## src/rtl/truth_table_capture.sv

```systemverilog
// truth_table_capture: sweeps all 32 input vectors through an external 5-input
// combinational function and assembles its truth table in tt (bit k = f_in at
// vector k, vector index = {x1,x2,x3,x4,x5}).
// Optional feature macro: DUAL_COMPARE_EN adds g_in and vector-by-vector
// compare results (mismatch, mismatch_cnt, first_mismatch).
module truth_table_capture #(
  parameter int SETTLE = 1  // extra hold cycles per vector, 0..15
) (
  input  logic        clk,
  input  logic        rst,
  input  logic        start,
  output logic        x1,
  output logic        x2,
  output logic        x3,
  output logic        x4,
  output logic        x5,
  input  logic        f_in,
`ifdef DUAL_COMPARE_EN
  input  logic        g_in,
`endif
  output logic        busy,
  output logic        done,
  output logic        tt_valid,
  output logic [31:0] tt
`ifdef DUAL_COMPARE_EN
  ,
  output logic        mismatch,
  output logic [5:0]  mismatch_cnt,
  output logic [4:0]  first_mismatch
`endif
);

  typedef enum logic [1:0] {
    IDLE  = 2'd0,
    SWEEP = 2'd1,
    DONE  = 2'd2
  } state_t;

  localparam logic [3:0] SETTLE_C = 4'(SETTLE);

  state_t     state;
  logic [4:0] idx;
  logic [3:0] hold;

  // The vector index register drives the function directly. It is 0 in IDLE
  // and DONE because it is cleared on reset and wraps 31 -> 0 on the exit edge.
  assign {x1, x2, x3, x4, x5} = idx;

  // Sweep controller: accepts start in IDLE, steps through the 32 vectors with
  // SETTLE extra hold cycles each, and raises done/tt_valid after the last one.
  always_ff @(posedge clk) begin
    // NOTE: all state here is assigned non-blocking so every register sees the
    // pre-edge values of the others; blocking would chain updates within an edge.
    if (rst) begin
      // NOTE: tt is an ordinary 32-bit register, not a memory, so it is cleared
      // on reset like everything else; a partial table must never survive reset.
      state          <= IDLE;
      idx            <= '0;
      hold           <= '0;
      busy           <= 1'b0;
      done           <= 1'b0;
      tt_valid       <= 1'b0;
      tt             <= '0;
`ifdef DUAL_COMPARE_EN
      mismatch       <= 1'b0;
      mismatch_cnt   <= '0;
      first_mismatch <= '0;
`endif
    end else begin
      case (state)
        IDLE: begin
          done <= 1'b0;
          if (start) begin
            state          <= SWEEP;
            idx            <= '0;
            hold           <= '0;
            busy           <= 1'b1;
            tt             <= '0;
            tt_valid       <= 1'b0;
`ifdef DUAL_COMPARE_EN
            mismatch       <= 1'b0;
            mismatch_cnt   <= '0;
            first_mismatch <= '0;
`endif
          end
        end

        SWEEP: begin
          if (hold == SETTLE_C) begin
            // Capture edge: the function has had SETTLE+1 cycles on this vector.
            tt[idx] <= f_in;
            hold    <= '0;
            // NOTE: idx is exactly 5 bits, so 31 + 1 wraps to 0 on the same edge
            // that leaves SWEEP; no 33rd vector is ever driven or sampled.
            idx     <= idx + 5'd1;
`ifdef DUAL_COMPARE_EN
            if (f_in != g_in) begin
              mismatch_cnt <= mismatch_cnt + 6'd1;
              if (!mismatch) begin
                mismatch       <= 1'b1;
                first_mismatch <= idx;
              end
            end
`endif
            if (idx == 5'd31) begin
              state    <= DONE;
              busy     <= 1'b0;
              done     <= 1'b1;
              tt_valid <= 1'b1;
            end
          end else begin
            hold <= hold + 4'd1;
          end
        end

        DONE: begin
          // One-cycle completion pulse; start is ignored here.
          done  <= 1'b0;
          state <= IDLE;
        end

        default: begin
          state <= IDLE;
          busy  <= 1'b0;
          done  <= 1'b0;
        end
      endcase
    end
  end

endmodule

```

## config.mk

```make
export PLATFORM = asap7
export DESIGN_NAME = truth_table_capture
export DESIGN_NICKNAME = d
export VERILOG_FILES = /design/src/rtl/truth_table_capture.sv
export SDC_FILE = /design/constraint.sdc
export NUM_CORES = 1
export LEC_CHECK = 0
export BUFFER_PORTS_ARGS = -buffer_cell BUFx2_ASAP7_75t_R
export CAP_MARGIN = 20
export CORE_UTILIZATION = 47
export CORNER = WC
export DETAILED_ROUTE_END_ITERATION = 7
export PLACE_DENSITY = 0.73
export SYNTH_ARGS = -nofsm -noshare
export SYNTH_HDL_FRONTEND = slang
export SYNTH_SLANG_ARGS = --single-unit
```

## constraint.sdc

```tcl
# times in ps, capacitances in fF
create_clock -name clk -period 560 [get_ports clk]
set_clock_uncertainty 20 [all_clocks]
set_input_delay 112 -clock clk [delete_from_list [all_inputs] [get_ports clk]]
set_output_delay 112 -clock clk [all_outputs]
set_load 1 [all_outputs]
```

==> flow_metrics.env, run 1 <==
export IMPL_outcome="finished clean"
export IMPL_p_per_area_nw_per_um2=3550
export IMPL_cts_tree="done"
export IMPL_drt_iter0_drc=45
export IMPL_nNetsFinal=317
export IMPL_clk_pin_slew_worst_paths_ps=65
export IMPL_tightest_slew_ps=220
export IMPL_dieArea_sq_um=116
export IMPL_final_max_slew_viol_count=0
export IMPL_utilization=0.508
export IMPL_fp_dieH_microns=10.8
export IMPL_synth_seq_cells=46
export IMPL_setup_viol=0
export IMPL_async_reset_ff_frac=0
export IMPL_port_buffers=43
export IMPL_synthFlopType="DFFHQNx1"
export IMPL_final_min_clock_period_ps=470
export IMPL_avgViaCountPerCell=6.63
export IMPL_critical_path_required_ps=627
export IMPL_grt_pass1_vias=2335
export IMPL_setup_worst_path_class="reg2reg"
export IMPL_worstPathMaxFanout=15
export IMPL_synth_common_cells="DFFHQNx1, INVx1, AO21x1, NAND2x1, AO32x1"
export IMPL_drt_first_pass_iters=3
export IMPL_die_x_microns=10.8
export IMPL_dpl_hpwl_microns=487
export IMPL_synthTopCellsByArea="DFFHQNx1, AO21x1, AO32x1"
export IMPL_via_count=2507
export IMPL_syn_inst=301
export IMPL_post_route_drc_count=0
export IMPL_cts_sinks=46
export IMPL_root_buffer="BUFx2"
export IMPL_cp_start_kind="flop"
export IMPL_post_synth_top_area_fraction=0.372
export IMPL_timing_final_crit_share=0.839
export IMPL_synth_top_area_cell="DFFHQNx1"
export IMPL_cts_setup_buffers=0
export IMPL_htree_num_levels=2
export IMPL_syn_to_final_growth_pct=5.95
export IMPL_cts_resized=0
export IMPL_relSlewSlack=0.313
export IMPL_hold_class="in2reg"
export IMPL_hold_viol=0
export IMPL_yosysWarnings=1
export IMPL_synth_cell_type_count=29
export IMPL_seq_area_frac_synth=0.372
export IMPL_start_util=0.479
export IMPL_cap_violations=0
export IMPL_cts_hold_buf=0
export IMPL_insertion_delay_ps=85
export IMPL_ant_nets=0
export IMPL_ctsLongestPathBuffers=2
export IMPL_antenna_cells=0
export IMPL_place_congestion=0.532
export IMPL_rsz0062_at_grt="false"
export IMPL_cts_made_buffers=5
export IMPL_arrival_ps=536
export IMPL_wl_microns=688
export IMPL_hold_slack_ps=34.4
export IMPL_grt_max_degree=38
export IMPL_core_region_area_sq_um=75.1
export IMPL_endpoint_kind="flop"
export IMPL_rows=32
export IMPL_io_pins=44
export IMPL_grt_overflow_total=0
export IMPL_synth_most_common_cell="DFFHQNx1"
export IMPL_syn_nets=305
export IMPL_syn_avg_cell_area_sq_um=0.120
export IMPL_grt_first_pass_wirelength_microns=1100
export IMPL_final_layout_size_suffix_gt1_frac=0.309
export IMPL_fmax_mhz=2130
export IMPL_syn_area_sq_um=36.0
export IMPL_p_leak_nw=482
export IMPL_grt_usage=0.0754
export IMPL_setup_tns_final_ps=0
export IMPL_ir_drop_v=0.00117
export IMPL_wl_per_cell_microns=1.82
export IMPL_r2r_slack_ps=90
-- layout by cell type, fill, tap and decap left out, types with 2 or more instances in the layout --
cell       n
NAND2x1   25
OAI21x1    3
AO32x1    24
BUFx2     50
OA21x2     3
OR3x1      2
AOI21x1   12
DFFHQNx1  45
BUFx4f     2
AND4x2     2
INVx2      4
OA211x2    8
AO21x1    42
NOR2x1     4
AOI211x1   2
AND3x1    12
AND2x2    19
INVx1     43
-- area by class of cell --
class	instances	area [sq um]
clock buffers	7	0.598
clock inverters	1	0.102
fillers	431	37.0
inverters	47	2.11
multi-input cells	167	16.6
flip-flops and latches	46	13.4
well taps	64	1.87
repair buffers	46	3.43
-- sequential cells by signal, indices dropped and copies added, names as in the netlist --
register and cells:
busy 1, tt 32, hold 4, tt_valid 1
idx 5, done 1, state 2
-- logic make-up after synthesis --
family / Yosys count / synth area share
xor gates and xnor gates: 1 / 0.00445
DFF: 46 / 0.372
and+or+nand+nor: 71 / 0.181
buffers and inverters: 88 / 0.166
AOI/OAI and AO/OA: 95 / 0.277
-- final timing paths --
path / startpoint / endpoint / cells past startpoint
min: rst / hold[1] / 2
min reg2reg: busy / busy / 1
max: hold[0] / tt[16] / 6
max reg2reg: hold[0] / tt[16] / 6
-- worst max-delay path: stages (launching register included) --
cell      delay [ps]
DFFHQNx1         108
INVx2             21
AND4x1            84
OA21x2           104
BUFx6f            63
AOI211x1          30
AO21x1            37
-- through the flow --
step                      total power [W]  setup slack [ps]  std cells  instance area [sq um]
after global placement           0.000100               106        370                   37.5
after global routing             0.000139              75.3        378                   38.2
after floorplan                  0.000101               142        301                   36.0
after CTS                        0.000136              94.6        378                   38.2
final                            0.000135              90.4        378                   38.2
after detailed placement         0.000100               102        370                   37.5
-- routing by layer --
layer / GRT usage / wire, microns / vias up
M7: 0 / 0 / -
M6: 0 / 0 / 0
M5: 0.0246 / 26 / 0
M4: 0.0262 / 65 / 26
M3: 0.144 / 327 / 148
M2: 0.175 / 269 / 1311
M1: - / - / 1022
-- power breakdown --
group          switching, W  total [W]  internal, W  leakage (nW)
registers       0.000000571  0.0000776    0.0000769           117
clock network     0.0000249  0.0000381    0.0000133          10.3
logic             0.0000116  0.0000196   0.00000769           355
Power figures use the tool's default switching activity.
==> run 2: changes to the inputs <==
==> constraint.sdc (replaced) <==
# times in ps, capacitances in fF
create_clock -name clk -period 450 [get_ports clk]
set_clock_uncertainty 20 [all_clocks]
set_input_delay 90 -clock clk [delete_from_list [all_inputs] [get_ports clk]]
set_output_delay 90 -clock clk [all_outputs]
set_load 1 [all_outputs]
==> flow_metrics.env, run 2 (same netlist as run 1, synthesis figures left out) <==
export IMPL_place_congestion=0.533
export IMPL_crit_family="compound AO/OA/AOI/OAI gates"
export IMPL_cp_slowest_cell="DFFHQNx1"
export IMPL_place_area_sq_um=37.7
export IMPL_avgViaCountPerCell=6.90
export IMPL_min_delay_start="rst"
export IMPL_clk_pin_slew_worst_paths_ps=59
export IMPL_cp_start_kind="flop"
export IMPL_htree_num_levels=2
export IMPL_path_cells="INVx2 -> AND4x1 -> OA21x2 -> BUFx6f -> NAND2x1 -> AO32x1"
export IMPL_worstPathMaxFanout=12
export IMPL_r2r_slack_ps=18
export IMPL_grt_pass1_vias=2421
export IMPL_nNetsFinal=319
export IMPL_cts_tree="done"
export IMPL_drt_iter0_drc=61
export IMPL_final_min_clock_period_ps=432
export IMPL_drt_first_pass_iters=4
export IMPL_cts_resized=0
export IMPL_rows=32
export IMPL_hold_class="in2reg"
export IMPL_dpl_hpwl_microns=491
export IMPL_insertion_delay_ps=83
export IMPL_largest_register="tt"
export IMPL_syn_to_final_growth_pct=6.80
export IMPL_totalPowerFinal_w=0.000174
export IMPL_regArea_sq_um=13.4
export IMPL_cts_sinks=46
export IMPL_grt_usage=0.0756
export IMPL_final_layout_size_suffix_gt1_frac=0.311
export IMPL_cap_violations=0
export IMPL_antenna_cells=0
export IMPL_grt_first_pass_wirelength_microns=1120
export IMPL_setup_viol=0
export IMPL_post_route_drc_count=0
export IMPL_wl_per_cell_microns=1.83
export IMPL_min_to="hold[1]"
export IMPL_cts_hold_buf=0
export IMPL_p_leak_nw=491
export IMPL_multi_input_area_sq_um=16.6
export IMPL_ir_drop_v=0.00124
export IMPL_arrival_ps=495
export IMPL_fp_dieH_microns=10.8
export IMPL_critical_path_required_ps=513
export IMPL_path_buf_inv=2
export IMPL_fmax_mhz=2320
export IMPL_outcome="finished clean"
export IMPL_via_count=2616
export IMPL_layout_commonest_cell="BUFx2"
export IMPL_rsz0062_at_grt="false"
export IMPL_die_x_microns=10.8
export IMPL_setup_worst_path_class="reg2reg"
export IMPL_r2r_end="tt[3]"
export IMPL_root_buffer="BUFx2"
export IMPL_relSlewSlack=0.524
export IMPL_r2r_cells=6
export IMPL_slowest_delay_ps=108
export IMPL_layout_common_cells="BUFx2, DFFHQNx1, INVx1, AO21x1, NAND2x1"
export IMPL_grt_overflow_total=0
export IMPL_dieArea_sq_um=116
export IMPL_final_max_slew_viol_count=0
export IMPL_reg_top3="tt: 32 flops, idx: 5 flops, hold: 4 flops"
export IMPL_design_area_sq_um=38.5
export IMPL_grt_max_degree=38
export IMPL_largest_register_ffs=32
export IMPL_p_per_area_nw_per_um2=4520
export IMPL_setup_tns_final_ps=0
export IMPL_start_util=0.479
export IMPL_worstReg2RegStart="hold[0]"
export IMPL_tightest_slew_ps=152
export IMPL_wl_microns=693
export IMPL_whs_path_depth=2
export IMPL_ant_nets=0
export IMPL_fillers=421
export IMPL_cts_setup_buffers=0
export IMPL_io_pins=44
export IMPL_endpoint_kind="flop"
export IMPL_hold_viol=0
export IMPL_ctsLongestPathBuffers=2
export IMPL_port_buffers=43
export IMPL_core_region_area_sq_um=75.1
export IMPL_cts_made_buffers=5
export IMPL_hold_slack_ps=14.8
export IMPL_timing_final_crit_share=0.960
## run 2: cell count changes in the layout (fill, tap and decap cells not counted), sizes merged
cell / before / now
BUF: 53 / 55
INV: 48 / 47
## run 2: final cells by class
class / count / share of cell area
inverter: 47 / 0.0550
tap: 64 / 0.0485
multi-input combinational: 167 / 0.432
sequential: 46 / 0.349
clock buffer: 7 / 0.0201
timing repair buffer: 48 / 0.0951
## run 2: metal layers
metal | global-route usage | up-vias | routed length [microns]
M7 | 0 | - | 0
M6 | 0 | 0 | 0
M1 | - | 1025 | -
M2 | 0.177 | 1398 | 270
M4 | 0.0251 | 29 | 68
M5 | 0.0227 | 0 | 28
M3 | 0.145 | 164 | 326
## run 2: per-stage QoR
stage | setup slack [ps] | std cells | util
3_5_place_dp | 29.5 | 372 | 0.502
3_3_place_gp | 37.5 | 372 | 0.502
6_report | 18.1 | 379 | 0.512
2_1_floorplan | 51.0 | 301 | -
4_1_cts | 22.5 | 379 | 0.512
5_1_grt | 9.09 | 379 | 0.512
## run 2: where the power goes
| group | switching (W) | total, W | internal, W | leakage (nW) |
|---|---|---|---|---|
| clock network | 0.0000291 | 0.0000526 | 0.0000236 | 13.2 |
| logic | 0.0000146 | 0.0000247 | 0.00000983 | 360 |
| registers | 0.000000706 | 0.0000964 | 0.0000956 | 117 |
## run 2: worst max path at each step
| stage | start | end | slack [ps] | cells past startpoint |
|---|---|---|---|---|
| after floorplan | hold[0] | tt[11] | 51 | 9 |
| after global placement | hold[0] | tt[7] | 37 | 6 |
| after detailed placement | hold[0] | tt[0] | 30 | 6 |
| after CTS | hold[0] | tt[0] | 23 | 6 |
| after global routing | hold[0] | tt[0] | 9 | 6 |
| final | hold[0] | tt[3] | 18 | 6 |
## run 2: worst reg2reg max path: stages (launching register included)
cell and delay, ps:
DFFHQNx1 108, INVx2 21, AND4x1 85, OA21x2 82
BUFx6f 53, NAND2x1 19, AO32x1 46
==> run 3: changes to the inputs <==
--- a/config.mk
+++ b/config.mk
@@ -7,10 +7,10 @@
 export LEC_CHECK = 0
 export BUFFER_PORTS_ARGS = -buffer_cell BUFx2_ASAP7_75t_R
 export CAP_MARGIN = 20
-export CORE_UTILIZATION = 47
+export CORE_UTILIZATION = 50
 export CORNER = WC
 export DETAILED_ROUTE_END_ITERATION = 7
-export PLACE_DENSITY = 0.73
+export PLACE_DENSITY = 0.76
 export SYNTH_ARGS = -nofsm -noshare
 export SYNTH_HDL_FRONTEND = slang
 export SYNTH_SLANG_ARGS = --single-unit
==> flow_metrics.env, run 3 (same netlist as run 1, synthesis figures left out) <==
export IMPL_cp_slowest_cell="DFFHQNx1"
export IMPL_core_region_area_sq_um=70.5
export IMPL_final_layout_size_suffix_gt1_frac=0.313
export IMPL_setup_worst_path_class="reg2reg"
export IMPL_fillers=396
export IMPL_path_cells="INVx2 -> AND4x1 -> OA21x2 -> BUFx6f -> NAND2x1 -> AO32x1"
export IMPL_ir_drop_v=0.00139
export IMPL_rows=31
export IMPL_wl_per_cell_microns=1.78
export IMPL_largest_register_ffs=32
export IMPL_path_buf_inv=2
export IMPL_ctsLongestPathBuffers=2
export IMPL_reg_top3="tt: 32 flops, idx: 5 flops, hold: 4 flops"
export IMPL_arrival_ps=499
export IMPL_grt_first_pass_wirelength_microns=1080
export IMPL_cts_hold_buf=0
export IMPL_grt_pass1_vias=2362
export IMPL_tightest_slew_ps=147
export IMPL_setup_viol=0
export IMPL_final_max_slew_viol_count=0
export IMPL_regArea_sq_um=13.4
export IMPL_syn_to_final_growth_pct=6.36
export IMPL_layout_common_cells="BUFx2, DFFHQNx1, INVx1, AO21x1, NAND2x1"
export IMPL_drt_iter0_drc=68
export IMPL_cts_resized=0
export IMPL_io_pins=44
export IMPL_slowest_delay_ps=109
export IMPL_cts_sinks=46
export IMPL_place_congestion=0.518
export IMPL_cts_setup_buffers=0
export IMPL_critical_path_required_ps=514
export IMPL_die_x_microns=10.5
export IMPL_final_min_clock_period_ps=435
export IMPL_dp_cells=370
export IMPL_grt_overflow_total=0
export IMPL_clk_pin_slew_worst_paths_ps=61
export IMPL_drt_first_pass_iters=4
export IMPL_setup_tns_final_ps=0
export IMPL_cap_violations=0
export IMPL_hold_class="in2reg"
export IMPL_cts_made_buffers=5
export IMPL_dieArea_sq_um=110
export IMPL_cp_start_kind="flop"
export IMPL_layout_cells_non_filler=378
export IMPL_htree_num_levels=2
export IMPL_dpl_hpwl_microns=474
export IMPL_start_util=0.511
export IMPL_antenna_cells=0
export IMPL_p_leak_nw=488
export IMPL_multi_input_area_sq_um=16.6
export IMPL_fp_dieH_microns=10.5
export IMPL_rsz0062_at_grt="false"
export IMPL_place_area_sq_um=37.6
export IMPL_worstPathMaxFanout=23
export IMPL_insertion_delay_ps=87
export IMPL_hold_viol=0
export IMPL_timing_final_crit_share=0.966
export IMPL_port_buffers=43
export IMPL_wl_microns=671
export IMPL_fmax_mhz=2300
export IMPL_grt_max_degree=38
export IMPL_cts_tree="done"
export IMPL_crit_family="compound AO/OA/AOI/OAI gates"
export IMPL_endpoint_kind="flop"
export IMPL_layout_commonest_cell="BUFx2"
export IMPL_nNetsFinal=319
export IMPL_avgViaCountPerCell=6.68
export IMPL_design_area_sq_um=38.3
export IMPL_post_route_drc_count=0
export IMPL_via_count=2525
export IMPL_largest_register="tt"
export IMPL_root_buffer="BUFx2"
export IMPL_relSlewSlack=0.541
export IMPL_p_per_area_nw_per_um2=4460
export IMPL_outcome="finished clean"
export IMPL_grt_usage=0.0765
export IMPL_ant_nets=0
## run 3: layer usage
layer | vias to the layer above | global-route usage | part of all wire | wire (microns)
M3 | 167 | 0.151 | 0.46 | 310
M2 | 1305 | 0.166 | 0.39 | 261
M1 | 1026 | - | - | -
M6 | 0 | 0 | 0 | 0
M4 | 27 | 0.0268 | 0.11 | 72
M7 | - | 0 | 0 | 0
M5 | 0 | 0.0302 | 0.040 | 27
## run 3: final cells by class
type | count | share of cell area
Timing Repair Buffer | 48 | 0.0936
Tap cell | 62 | 0.0472
Clock buffer | 7 | 0.0167
Multi-Input combinational cell | 167 | 0.434
Inverter | 47 | 0.0552
Clock inverter | 1 | 0.00266
Sequential cell | 46 | 0.351
## run 3: where the power goes
| group | leakage (nW) | internal [W] | switching [W] |
|---|---|---|---|
| clock | 11.7 | 0.0000192 | 0.0000310 |
| sequential | 117 | 0.0000957 | 0.000000716 |
| combinational | 359 | 0.00000946 | 0.0000144 |
## run 3: stage by stage
stage	total power [W]	util	setup WS, ps	hold slack (ps)
CTS	0.000172	0.543	23.8	10.4
global placement	0.000124	0.533	37.6	58.1
global route	0.000176	0.543	7.76	7.18
floorplan	0.000125	-	51.0	55.9
finish	0.000171	0.543	15.3	13.0
detailed placement	0.000125	0.533	29.9	60.3
## run 3: worst paths after layout
| check | slack, ps | endpoint | cells past startpoint | startpoint |
|---|---|---|---|---|
| min | 13 | hold[1] | 2 | rst |
| max | 15 | tt[11] | 6 | hold[0] |
| min reg2reg | 58 | tt_valid | 1 | tt_valid |
| max reg2reg | 15 | tt[11] | 6 | hold[0] |
